$ cat src/rtl/hazard_ctl.sv
// hazard_ctl: front-end sequencing for load-use stalls, redirects and FENCE/SYSTEM drains
module hazard_ctl #(
    parameter int LOAD_STALL  = 1,
    parameter int DRAIN_DEPTH = 3
) (
    input  logic        clk,
    input  logic        rst_n,
    input  logic [31:0] instr_de,
    input  logic        de_valid,
    input  logic        ex_valid,
    input  logic        ex_is_load,
    input  logic [4:0]  ex_rd,
    input  logic        redirect,
    output logic        stall_fe,
    output logic        stall_de,
    output logic        bubble_ex,
    output logic        flush_de,
    output logic        pc_sel,
    output logic [1:0]  busy_state,
    output logic [31:0] stall_cycles
);
    localparam logic [1:0] RUN = 2'd0, LDSTALL = 2'd1, DRAIN = 2'd2;
    logic [1:0] state, state_nx;
    logic [2:0] cnt, cnt_nx;
    logic       drain_done, drain_done_nx;
    logic [6:0] op;
    logic [4:0] rs1, rs2;
    logic       rs1_used, rs2_used, hazard, sync_req, stall;
    logic       unused_bits;
    assign op          = instr_de[6:0];
    assign rs1         = instr_de[19:15];
    assign rs2         = instr_de[24:20];
    assign unused_bits = ^{instr_de[31:25], instr_de[14:7]};
    assign rs1_used = op inside {7'b1100111, 7'b1100011, 7'b0000011, 7'b0100011, 7'b0010011, 7'b0110011};
    assign rs2_used = op inside {7'b1100011, 7'b0100011, 7'b0110011};
    assign hazard   = de_valid & ex_valid & ex_is_load & (ex_rd != 5'd0) &
                      ((rs1_used & (rs1 == ex_rd)) | (rs2_used & (rs2 == ex_rd)));
    assign sync_req = de_valid & ((op == 7'b0001111) | (op == 7'b1110011)) & ~drain_done;
    always_ff @(posedge clk or negedge rst_n) begin
        if (!rst_n) begin
            state        <= RUN;
            cnt          <= 3'd0;
            drain_done   <= 1'b0;
            stall_cycles <= 32'd0;
        end else begin
            state        <= state_nx;
            cnt          <= cnt_nx;
            drain_done   <= drain_done_nx;
            stall_cycles <= (stall_de && stall_cycles != 32'hFFFF_FFFF) ? stall_cycles + 32'd1 : stall_cycles;
        end
    end
    always_comb begin
        state_nx      = state;
        cnt_nx        = cnt;
        drain_done_nx = drain_done;
        if (redirect) begin
            state_nx      = RUN;
            cnt_nx        = 3'd0;
            drain_done_nx = 1'b0;
        end else if (state != RUN) begin
            cnt_nx = cnt - 3'd1;
            if (cnt == 3'd1) begin
                state_nx      = RUN;
                drain_done_nx = drain_done | (state == DRAIN);
            end
        end else if (hazard) begin
            if (LOAD_STALL > 1) begin
                state_nx = LDSTALL;
                cnt_nx   = 3'(LOAD_STALL - 1);
            end
        end else if (sync_req) begin
            if (DRAIN_DEPTH > 1) begin
                state_nx = DRAIN;
                cnt_nx   = 3'(DRAIN_DEPTH - 1);
            end else begin
                drain_done_nx = 1'b1;
            end
        end else begin
            // the drained FENCE/SYSTEM has now issued
            drain_done_nx = 1'b0;
        end
    end
    always_comb begin
        stall     = rst_n & ~redirect & ((state != RUN) | hazard | sync_req);
        stall_fe  = stall;
        stall_de  = stall;
        bubble_ex = stall | (rst_n & redirect);
        flush_de  = rst_n & redirect;
        pc_sel    = rst_n & redirect;
    end
    assign busy_state = state;
endmodule

$ cat config.mk
export PLATFORM = asap7
export DESIGN_NAME = hazard_ctl
export DESIGN_NICKNAME = d
export VERILOG_FILES = /design/src/rtl/hazard_ctl.sv
export SDC_FILE = /design/constraint.sdc
export NUM_CORES = 1
export LEC_CHECK = 0
export ABC_AREA = 1
export BUFFER_PORTS_ARGS = -buffer_cell BUFx2_ASAP7_75t_R
export CORE_ASPECT_RATIO = 1.1
export CORE_MARGIN = 1
export CORE_UTILIZATION = 60
export CORNER = TC
export DETAILED_ROUTE_END_ITERATION = 6
export MAX_ROUTING_LAYER = M5
export PLACE_DENSITY = 0.9
export SETUP_SLACK_MARGIN = 10.0
export SLEW_MARGIN = 20
export SYNTH_ARGS = -nofsm -noshare
export SYNTH_HDL_FRONTEND = slang
export SYNTH_SLANG_ARGS = --single-unit
$ cat constraint.sdc
# times in ps, capacitances in fF
create_clock -name clk -period 930 [get_ports clk]
set_clock_uncertainty 20 [all_clocks]
set_input_delay 186 -clock clk [delete_from_list [all_inputs] [get_ports clk]]
set_output_delay 186 -clock clk [all_outputs]
set_load 0.5 [all_outputs]
# Yosys cells after proc, flatten, opt, wreduce, memory -nomap -nowiden
# Index checks and enable logic that the tools add are counted.
# totals
word_cells	64
in_bits	43
reg_bits	38
# classes
reduce_logical	9
eq_ne	16
n_addsub	2
muxes	14
bitwise_logic	19
# op_table
cell	count
32-bit by 1-bit adder with 32-bit output (second input constant)	1
32-bit != test (second input constant)	1
7-bit equality test (second input constant)	3
7-bit by 6-bit equality test with 1-bit output (second input constant)	2
3-bit 2-to-1 mux	4
1-bit AND	11
5-bit equality test	2
2-bit 2-to-1 mux	5
3-bit by 2-bit != test with 1-bit output (second input constant)	3
7-bit by 2-bit equality test with 1-bit output (second input constant)	1
7-bit by 4-bit equality test with 1-bit output (second input constant)	1
7-bit by 5-bit equality test with 1-bit output (second input constant)	1
1-bit OR	6
3-bit AND reduction	2
3-bit nonzero test	2
6-bit nonzero test	1
1-bit 2-to-1 mux	5
5-bit nonzero test	1
3-bit by 1-bit equality test with 1-bit output (second input constant)	1
3-bit by 1-bit subtractor with 3-bit output (second input constant)	1
2-bit equality test (second input constant)	1
1-bit NOT	2
2-bit AND reduction	1
2-bit nonzero test	1
1-bit logical AND	1

# Logic depth before layout (Yosys ltp)
# Gate-level depths: netlist of run 1.
# logic_depth
ltp_word	9
ltp_mapped	12
ltp_nobuf	10

# Worst setup path before layout of run 1
# No wires, ideal clock.
# synth_timing
path_type	input-to-output
startpoint	input instr_de[6]
endpoint	output bubble_ex
setup_slack_ps	368.8
arrival_time_ps	355.2
stages	10
path_buffers	2
path_cell_list	BUFx2 > INVx2 > AOI21x1 > NOR2x1 > NAND2x1 > NOR2x1 > OAI21x1 > AOI21x1 > BUFx6f > AO21x1
# synth_between
elab_chain_len	9
word_cells_on_any_way	21
cone_classes	eq/ne: 8; bitwise: 11; reduce/logical: 2
# synth_rtl
item	line_no	text
start: declaration	8	input logic [31:0] instr_de,
7-bit equality test, or another cell as far along	34	assign rs1_used = op inside {7'b1100111, 7'b1100011, 7'b0000011, 7'b0100011, 7'b0010011, 7'b0110011};
6-bit nonzero test or 3-bit nonzero test (tied branches)	34, 35	
1-bit AND	37	((rs1_used & (rs1 == ex_rd)) | (rs2_used & (rs2 == ex_rd)));
1-bit OR	37	
1-bit AND	36	assign hazard = de_valid & ex_valid & ex_is_load & (ex_rd != 5'd0) &
1-bit OR	84	stall = rst_n & ~redirect & ((state != RUN) | hazard | sync_req);
1-bit OR *	84	
1-bit AND *	84	
named net stall_de	15	output logic stall_de,
1-bit OR *	87	bubble_ex = stall | (rst_n & redirect);
end: declaration	16	output logic bubble_ex,
# The timed path passes the listed nets; every way through them passes the cells marked *.

# Worst setup path in the final report of run 1
# layout_timing
startpoint	input rst_n
endpoint	output bubble_ex
# layout_between
elab_chain_len	3
word_cells_on_any_way	4
cone_classes	bitwise: 4
# layout_rtl
item	line_no	text
start: declaration	7	input logic rst_n,
1-bit AND (2 in a row)	84	
1-bit OR *	87	
# Every way passes the cells marked *; elsewhere a longest branch is shown, timed or not.

==> flow_summary.ini, run 1 <==
[global_routing]
wire_length_of_the_first_global_routing_pass_um = 1348
grt_pass1_vias = 3181
grt_max_degree = 41
gr-usage-all-layers_pct = 11.27
globalRouteOverflowTotal = 0

[place]
post_dp_cell_area_um2 = 54.12
gp_congestion = 0.5663
placedCellCount = 520
placement.io_buffers = 65
dp_hpwl_um = 646.4

[detailed_routing]
m3_wirelength_um = 423
detail_route.vias_per_cell = 6.102
routed_wl_um = 803
drc = 0
drt_iter0_markers = 62
post_drt_wl_per_cell_um = 1.521
detailroute.via_count = 3222
wirelength_m2_um = 285
ant_nets = 0
dr_wl_m4_um = 64
dr.pass1.iters = 3

[worst_setup_path]
cpPeakStageDelay_ps = 81
crit_chain = BUFx2 > INVx1 > NOR2x1 > INVx1 > AOI21x1 > AO21x1 > BUFx2
timing_worst_setup_path_type = in -> out
arrival_ps = 454
crit_path_max_fanout = 40
cp.required_ps = 724
worstSetupEndpointType = output pin
worst_path_max_delay_cell = BUFx2_ASAP7_75t_R
cp-start-kind = primary input

[yosys]
asyncSetResetFlopFracSynth_pct = 100.0
synthesis.area_um2 = 47.11
yosysWarningCount = 1
postSynthCellCount = 362
yosys_register_bits = 37
netlist-cell-type-count = 32
synth_flop_cell = DFFASRHQNx1_ASAP7_75t_R
synth_area_per_cell_um2 = 0.1301
yosysSeqAreaShare_pct = 29.77

[clock_network]
tritoncts_clock_tree = done
clock_sinks = 37
cts.clk_slew.worst_paths_ps = 35
cts.repair.resized = 0
cts-root-buf = BUFx2_ASAP7_75t_R
buffers_from_clock_root_to_sink_at_most = 2
cts-buffers-inserted = 5
ctsHoldBuffers = 0
insertion_delay_ps = 53
post-cts-setup-buffer-count = 0
h_tree_levels = 2

[timing]
worst-slew-pin-transition_ps = 202.5
final-hold-violation-count = 0
fin_tns_setup_ps = 0
grt_setup_unrepaired = no
fin_crit_sh_pct = 70.92
slew_viol_final = 0
achievable-frequency_mhz = 1516
timing.hold.ws_ps = 35.47
timing.max_slew.rel_slack_pct = 36.72
fin_crit_ps = 659.5
setup_viol = 0

[cells_and_area]
diodes = 0
area_growth_syn_to_layout_pct = 16.68
finish.net_count = 502
post_route_cells_drive_above_1_share_pct = 30.22
stdcell_area_um2 = 54.97
final_cells = 528

[die]
die_height_um = 11.29
floorplan.initialDensity_pct = 61.31
io-pin-count = 82
design.core.area_um2 = 76.84
row_count = 34
floorplan.die.width_um = 10.45
design.die.area_um2 = 118.0

[pwr]
static-leakage-power_uw = 0.04168
power_per_cell_area_mw_per_mm2 = 1649
ir_drop_uv = 630.1

[flow_run]
max_cap_viol_count = 0

[hold_path]
hold_path_class = reg -> reg

[status]
outcome = complete, no violations
-- area by class of cell --
type | instances | area, µm²
Tie cell | 38 | 1.662
Inverter | 53 | 2.391
Tap cell | 68 | 1.983
Fill cell | 414 | 21.87
Timing Repair Buffer | 66 | 4.826
Clock buffer | 8 | 0.8456
Multi-Input combinational cell | 258 | 29.23
Sequential cell | 37 | 14.03
-- layout by cell type (no fill, tap or decap), types with 3 or more instances in the layout --
master / n
BUFx2_ASAP7_75t_R: 71
OAI21x1_ASAP7_75t_R: 61
INVx1_ASAP7_75t_R: 50
NOR2x1_ASAP7_75t_R: 47
NAND2x1_ASAP7_75t_R: 41
DFFASRHQNx1_ASAP7_75t_R: 37
TIEHIx1_ASAP7_75t_R: 37
XOR2x2_ASAP7_75t_R: 29
AOI21x1_ASAP7_75t_R: 15
AND2x2_ASAP7_75t_R: 12
XNOR2x2_ASAP7_75t_R: 10
AO21x1_ASAP7_75t_R: 10
NAND3x1_ASAP7_75t_R: 7
AND3x1_ASAP7_75t_R: 6
AND4x1_ASAP7_75t_R: 3
-- through the flow --
stage / total power, µW / setup slack [ps] / utilization, %
after floorplan: 52.93 / 368.8 / -
after global placement: 59.92 / 277.2 / 70.44
after detailed placement: 60.39 / 273.2 / 70.44
after CTS: 91.10 / 273.3 / 71.54
after global routing: 93.52 / 257.0 / 71.54
final: 90.65 / 270.5 / 71.54
-- logic make-up (layout without fill, tap and decap cells) --
group	Yosys count	count (layout)	synth area share [%]
and+or+nand+nor	130	130	27.36
other	2	38	0.1857
AOI/OAI and AO/OA	89	89	21.42
buffers and inverters	65	127	7.985
DFF	37	37	29.77
xor gates and xnor gates	39	39	13.28
-- cell usage after synthesis (all sizes together) (3+ instances only) --
cell type  count  area [µm²]
DFFASRHQN     37       14.03
XOR2          29       4.651
INV           53       2.391
XNOR2         10       1.604
AND4           3      0.3062
AO21          10      0.8748
AND2          12       1.050
BUF           12       1.371
NAND2         42       3.732
NAND3          9       1.706
OAI21         61       7.115
NOR2          49       4.403
NOR3           3      0.6124
AND3           7      0.6269
AOI21         15       1.750
-- sequential cells by signal (all words and copies together) (netlist names) --
signal and cells:
stall_cycles 32, cnt 3, busy_state 1, drain_done 1
-- power breakdown --
group / leakage, µW / switching, µW / internal, µW
combinational: 0.0353 / 14.4 / 12.4
sequential: 0.00531 / 2.44 / 29.9
clock: 0.00102 / 15.9 / 15.5
-- worst paths after layout --
check / from / slack (ps) / cells after the start / to
hold / removal: drain_done / 35 / 1 / drain_done
setup / recovery: rst_n / 270 / 7 / bubble_ex
setup reg to reg: stall_cycles[0] / 458 / 8 / stall_cycles[21]
hold reg to reg: drain_done / 35 / 1 / drain_done
min in group asynchronous: rst_n / 140 / 1 / stall_cycles[13]
max in group asynchronous: rst_n / 709 / 1 / busy_state[1]
-- metal layers --
layer / global-route usage [%] / share of wire, %
M7: - / 0
M6: - / 0
M5: 2.276 / 3.7
M4: 2.635 / 8.0
M3: 19.02 / 53
M2: 17.97 / 35
-- critical path, delay by kind of cell --
kind | cells | cell delay (ps)
buffers and inverters | 4 | 141
AOI/OAI and AO/OA | 2 | 91
and+or+nand+nor | 1 | 22
Note: power is estimated with default switching activity, not from simulation.
==> run 2, diff against run 1 <==
--- a/config.mk
+++ b/config.mk
@@ -5,15 +5,15 @@
 export SDC_FILE = /design/constraint.sdc
 export NUM_CORES = 1
 export LEC_CHECK = 0
-export ABC_AREA = 1
+export ABC_AREA = 0
 export BUFFER_PORTS_ARGS = -buffer_cell BUFx2_ASAP7_75t_R
 export CORE_ASPECT_RATIO = 1.1
 export CORE_MARGIN = 1
-export CORE_UTILIZATION = 60
+export CORE_UTILIZATION = 52
 export CORNER = TC
 export DETAILED_ROUTE_END_ITERATION = 6
 export MAX_ROUTING_LAYER = M5
-export PLACE_DENSITY = 0.9
+export PLACE_DENSITY = 0.84
 export SETUP_SLACK_MARGIN = 10.0
 export SLEW_MARGIN = 20
 export SYNTH_ARGS = -nofsm -noshare
==> constraint.sdc (replaced) <==
# times in ps, capacitances in fF
create_clock -name clk -period 645 [get_ports clk]
set_clock_uncertainty 20 [all_clocks]
set_input_delay 129 -clock clk [delete_from_list [all_inputs] [get_ports clk]]
set_output_delay 129 -clock clk [all_outputs]
set_load 0.5 [all_outputs]
==> run 2 against run 1 <==
Critical path depth rose by 1. Count of clock-buffer cells in the layout did not move. Worst hold slack improved by 5.9 ps. Area after synthesis fell by 32%. Die area fell by 18%. First-iteration DRC count fell by 39%. Flip-flop and latch count did not move. Setup slack got worse by 120 ps. Sequential share of layout area rose by 9.1 points. Non-clock buffer count rose by 1. Critical path type unchanged. Largest cell class unchanged.
==> flow_summary.ini, run 2 <==
[detailed_routing]
post_drt_wl_per_cell_um = 1.541
drc = 0
routed_wl_um = 604
m3_wirelength_um = 289
detailroute.via_count = 2371
detail_route.vias_per_cell = 6.048
drt_iter0_markers = 38
wirelength_m2_um = 226
dr_wl_m4_um = 50
dr.pass1.iters = 2
ant_nets = 0

[clock_network]
cts-root-buf = BUFx2_ASAP7_75t_R
h_tree_levels = 2
cts-buffers-inserted = 5
cts.repair.resized = 0
tritoncts_clock_tree = done
ctsHoldBuffers = 0
buffers_from_clock_root_to_sink_at_most = 2
clock_sinks = 37
cts.clk_slew.worst_paths_ps = 32
post-cts-setup-buffer-count = 0
insertion_delay_ps = 53

[timing]
timing.max_slew.rel_slack_pct = 65.33
fin_crit_sh_pct = 76.84
timing.hold.ws_ps = 41.38
grt_setup_unrepaired = no
fin_crit_ps = 495.6
fin_tns_setup_ps = 0
setup_viol = 0
achievable-frequency_mhz = 2018
slew_viol_final = 0
final-hold-violation-count = 0
worst-slew-pin-transition_ps = 110.9

[yosys]
yosysWarningCount = 1
post_synthesis_share_of_cell_area_spent_on_and_or_nand_and_nor_gates_pct = 24.11
synthesis.area_um2 = 31.87
most_frequent_cells_after_synthesis = INVx1_ASAP7_75t_R (43), DFFASRHQNx1_ASAP7_75t_R (37), XNOR2x2_ASAP7_75t_R (22), OR3x1_ASAP7_75t_R (19), OR4x1_ASAP7_75t_R (19)
library_cell_occupying_the_most_area_in_the_post_synthesis_netlist = DFFASRHQNx1_ASAP7_75t_R
synth_flop_cell = DFFASRHQNx1_ASAP7_75t_R
netlist-cell-type-count = 24
synth_adder_area_share_pct = 0
synth_top_area_share_pct = 44.01
yosys_register_bits = 37
synth-compound-area-share_pct = 9.195
postSynthCellCount = 227
synth_xor_area_share_pct = 15.10
yosys.cell_count.top_type = INVx1_ASAP7_75t_R
largest_family_of_logic_cells_by_synthesized_area = simple AND/OR/NAND/NOR gates
synth_area_per_cell_um2 = 0.1404
yosysSeqAreaShare_pct = 44.01
asyncSetResetFlopFracSynth_pct = 100.0
synthTopCellsByArea = DFFASRHQNx1_ASAP7_75t_R (44%), XNOR2x2_ASAP7_75t_R (11%), OR4x1_ASAP7_75t_R (6.1%), INVx1_ASAP7_75t_R (5.9%), OR3x1_ASAP7_75t_R (5.2%)

[worst_setup_path]
crit_chain = BUFx2 > XOR2x2 > OR4x1 > OR3x1 > AO21x1 > AO21x1 > INVx1 > BUFx2
worst_path_max_delay_cell = OR4x1_ASAP7_75t_R
worstSetupEndpointType = output pin
arrival_ps = 347
timing_worst_setup_path_type = in -> out
cp.required_ps = 496
cp-start-kind = primary input
crit_path_max_fanout = 4
timing.reg2reg.setup_slack_ps = 200
cpPeakStageDelay_ps = 39
cp-startpoint = ex_rd[2]
critical_path.reg2reg.endpoint = stall_cycles[13]
worstRegToRegCells = 8
crit-reg2reg-launch = stall_cycles[3]
setup.worst_path.end = stall_fe

[global_routing]
grt_max_degree = 35
globalRouteOverflowTotal = 0
wire_length_of_the_first_global_routing_pass_um = 971
gr-usage-all-layers_pct = 10.21
grt_pass1_vias = 2228

[die]
row_count = 30
io-pin-count = 82
floorplan.die.width_um = 9.464
die_height_um = 10.21
design.core.area_um2 = 59.92
floorplan.initialDensity_pct = 53.19
design.die.area_um2 = 96.63

[cells_and_area]
mostFrequentLayoutCells = BUFx2_ASAP7_75t_R (71), INVx1_ASAP7_75t_R (43), DFFASRHQNx1_ASAP7_75t_R (37), TIEHIx1_ASAP7_75t_R (37), XNOR2x2_ASAP7_75t_R (22)
multi_input_comb_area_um2 = 15.43
largest_reg_flops = 32
fill_cells = 317
post_route_cells_drive_above_1_share_pct = 37.65
area_growth_syn_to_layout_pct = 27.08
reg_with_most_ffs = stall_cycles
final_cells = 392
layout.core_utilization_pct = 67.59
stdcell_area_um2 = 40.50
layout.area.seq_um2 = 14.03
finish.net_count = 374
layout_top_registers = stall_cycles (32), cnt (3)
most_common_cell_after_layout_fill_and_taps_aside = BUFx2_ASAP7_75t_R
diodes = 0

[hold_path]
hold_path_class = reg -> reg
worst_hold_stages = 1

[flow_run]
max_cap_viol_count = 0

[pwr]
power_per_cell_area_mw_per_mm2 = 2704
static-leakage-power_uw = 0.03209
ir_drop_uv = 910.3

[place]
post_dp_cell_area_um2 = 39.66
placement.io_buffers = 65
dp_hpwl_um = 474.3
placedCellCount = 384
gp_congestion = 0.5946

[status]
outcome = complete, no violations
## run 2: cell types whose count changed in the layout (fill, tap and decap cells not counted), sizes merged, moves of 4 or more
cell and delta:
AOI21 -10, AND2 -5, INV -10, OA21 +4, AND3 -6, XNOR2 +12, OR3 +17, XOR2 -21
NOR2 -38, OAI21 -55, OR4 +21, OR5 +7, NAND3 -9, NAND2 -33
## run 2: worst max-delay path, delay by kind of cell
family,cells,cell delay [ps]
compound gates,2,65
simple gates,2,69
buf+inv,3,55
xor+xnor,1,27
## run 2: metal layers
layer  vias to the layer above  global-route usage (%)  part of all wire, %
M6                           0                       -                    0
M2                        1272                   17.19                   37
M7                           -                       -                    0
M1                         918                       -                    -
M4                          34                   2.054                  8.3
M5                           0                   3.445                  6.1
M3                         147                   15.69                   48
## run 2: where the power goes
part           switching [µW]  total, µW  internal, µW
Clock                    22.1       44.5          22.3
Sequential               1.55       48.4          46.9
Combinational            8.07       16.7          8.56
## run 2: kinds of logic after synthesis
group	Yosys count
simple gates	81
buf+inv	49
flops	37
xor+xnor	30
compound gates	28
other cells	2
## run 2: worst min path at each step
| stage | start | to | slack, ps |
|---|---|---|---|
| 2_1_floorplan | stall_cycles[31] | stall_cycles[31] | 37 |
| 3_3_place_gp | stall_cycles[31] | stall_cycles[31] | 40 |
| 3_5_place_dp | stall_cycles[31] | stall_cycles[31] | 41 |
| 4_1_cts | stall_cycles[31] | stall_cycles[31] | 40 |
| 5_1_grt | rst_n | cnt[0] | 42 |
| 6_report | stall_cycles[31] | stall_cycles[31] | 41 |
## run 2: cell type report
cell class              instances  area share (%)
repair buffers                 67           12.13
inverters                      43           4.644
well taps                      60           4.320
clock buffers                   8           2.088
multi-input cells             139           38.08
tie cells                      38           4.104
flip-flops and latches         37           34.63
## run 2: stage by stage
stage | total power (µW) | setup slack [ps]
detailed placement | 66.67 | 149.6
global placement | 66.55 | 150.9
finish | 109.5 | 149.4
CTS | 109.8 | 149.1
floorplan | 59.38 | 186.3
global route | 112.6 | 142.0
==> run 3, diff against run 2 <==
==> constraint.sdc (replaced) <==
# times in ps, capacitances in fF
create_clock -name clk -period 515 [get_ports clk]
set_clock_uncertainty 20 [all_clocks]
set_input_delay 103 -clock clk [delete_from_list [all_inputs] [get_ports clk]]
set_output_delay 103 -clock clk [all_outputs]
set_load 0.5 [all_outputs]
==> run 3 against run 2 <==
Worst hold slack worse by 22 ps. Critical path depth is the same. Clock power up 31%. Count of clock-buffer cells in the layout did not move. Cell count did not move. First-iteration DRC count decreased by 55%. Routed wire length shrank 1.7%. Non-clock buffer count unchanged. Combinational power up 25%. Die area did not move. Highest routed layer unchanged.
==> flow_summary.ini, run 3 (synthesis gave the netlist of run 2 again) <==
[worst_setup_path]
arrival_ps = 321
timing.reg2reg.setup_slack_ps = 78
worstRegToRegCells = 7
critical_path.reg2reg.endpoint = stall_cycles[30]
crit_path_max_fanout = 4
critical_path_buf_inv_count = 3
cpPeakStageDelay_ps = 39
timing_worst_setup_path_type = in -> out
cp.required_ps = 392
cp-start-kind = primary input
worstSetupEndpointType = output pin
crit-reg2reg-launch = stall_cycles[1]
critical_path.top_delay_family = simple AND/OR/NAND/NOR gates
crit_chain = BUFx2 > XOR2x2 > OR4x1 > OR3x1 > AO21x1 > AO21x1 > INVx1 > BUFx2
worst_path_max_delay_cell = OR4x1_ASAP7_75t_R

[timing]
fin_crit_sh_pct = 86.30
slew_viol_final = 0
setup_viol = 0
grt_setup_unrepaired = no
fin_crit_ps = 444.4
fin_tns_setup_ps = 0
achievable-frequency_mhz = 2250
worst-slew-pin-transition_ps = 99.31
timing.max_slew.rel_slack_pct = 68.97
final-hold-violation-count = 0

[place]
dp_hpwl_um = 466.8
gp_congestion = 0.5898
placement.io_buffers = 65
post_dp_cell_area_um2 = 39.72

[clock_network]
cts-buffers-inserted = 5
cts.repair.resized = 0
insertion_delay_ps = 53
post-cts-setup-buffer-count = 0
buffers_from_clock_root_to_sink_at_most = 2
cts.clk_slew.worst_paths_ps = 32
tritoncts_clock_tree = done
h_tree_levels = 2
ctsHoldBuffers = 0
clock_sinks = 37
cts-root-buf = BUFx2_ASAP7_75t_R

[cells_and_area]
layout.core_utilization_pct = 67.81
mostFrequentLayoutCells = BUFx2_ASAP7_75t_R (70), INVx1_ASAP7_75t_R (43), DFFASRHQNx1_ASAP7_75t_R (37), TIEHIx1_ASAP7_75t_R (37), XNOR2x2_ASAP7_75t_R (22)
stdcell_area_um2 = 40.63
finish.net_count = 374
largest_reg_flops = 32
most_common_cell_after_layout_fill_and_taps_aside = BUFx2_ASAP7_75t_R
layout.area.seq_um2 = 14.03
post_route_cells_drive_above_1_share_pct = 37.65
diodes = 0
multi_input_comb_area_um2 = 15.43
reg_with_most_ffs = stall_cycles
area_growth_syn_to_layout_pct = 27.49
fill_cells = 352
layout_top_registers = stall_cycles (32), cnt (3)

[detailed_routing]
routed_wl_um = 594
dr.pass1.iters = 3
post_drt_wl_per_cell_um = 1.515
drt_iter0_markers = 17
detail_route.vias_per_cell = 5.893
detailroute.via_count = 2310
drc = 0
ant_nets = 0

[global_routing]
wire_length_of_the_first_global_routing_pass_um = 974
globalRouteOverflowTotal = 0
gr-usage-all-layers_pct = 10.13
grt_pass1_vias = 2289
grt_max_degree = 35

[hold_path]
hold_path_class = in -> async

[die]
row_count = 30
design.core.area_um2 = 59.92
design.die.area_um2 = 96.63
io-pin-count = 82
floorplan.die.width_um = 9.464
die_height_um = 10.21
floorplan.initialDensity_pct = 53.19

[status]
outcome = complete, no violations

[pwr]
static-leakage-power_uw = 0.03240
ir_drop_uv = 1046
power_per_cell_area_mw_per_mm2 = 3438

[flow_run]
max_cap_viol_count = 0
## run 3: cell count changes in the layout (fill, tap and decap cells not counted)
cell | before | now
BUFx2_ASAP7_75t_R | 71 | 70
BUFx8_ASAP7_75t_R | 0 | 2
BUFx10_ASAP7_75t_R | 2 | 1
BUFx6f_ASAP7_75t_R | 0 | 1
BUFx3_ASAP7_75t_R | 2 | 1
## run 3: metal layers
metal | vias up | track usage (%) | wire length [µm]
M7 | - | - | 0
M6 | 0 | - | 0
M5 | 0 | 3.083 | 36
M4 | 36 | 1.840 | 47
M3 | 126 | 15.82 | 285
M2 | 1230 | 17.20 | 225
M1 | 918 | - | -
## run 3: worst max-delay path by stage
stage,start,endpoint,slack [ps],cells past startpoint
finish,ex_rd[2],stall_fe,71,8
global route,drain_done,stall_de,58,7
CTS,ex_rd[2],stall_fe,70,8
detailed placement,ex_rd[2],stall_fe,70,8
global placement,ex_rd[2],stall_fe,73,8
floorplan,stall_cycles[3],stall_cycles[30],104,7
## run 3: cell type report
class / instances / share of cell area [%]
well taps: 60 / 4.306
repair buffers: 67 / 12.24
clock buffers: 8 / 2.260
multi-input cells: 139 / 37.96
inverters: 43 / 4.629
tie cells: 38 / 4.090
flip-flops and latches: 37 / 34.52
## run 3: metrics by stage
| step | setup slack (ps) | total power, µW | hold slack (ps) | std cells |
|---|---|---|---|---|
| floorplan | 103.5 | 74.36 | 36.99 | 263 |
| global placement | 72.90 | 83.37 | 40.53 | 384 |
| detailed placement | 70.43 | 83.57 | 42.33 | 384 |
| CTS | 69.89 | 140.5 | 18.36 | 392 |
| global route | 58.40 | 144.4 | 15.05 | 392 |
| finish | 70.56 | 139.7 | 19.45 | 392 |
## run 3: where the power goes
part	internal, µW	switching [µW]
Clock	30.9	27.3
Sequential	58.7	1.99
Combinational	10.7	10.1
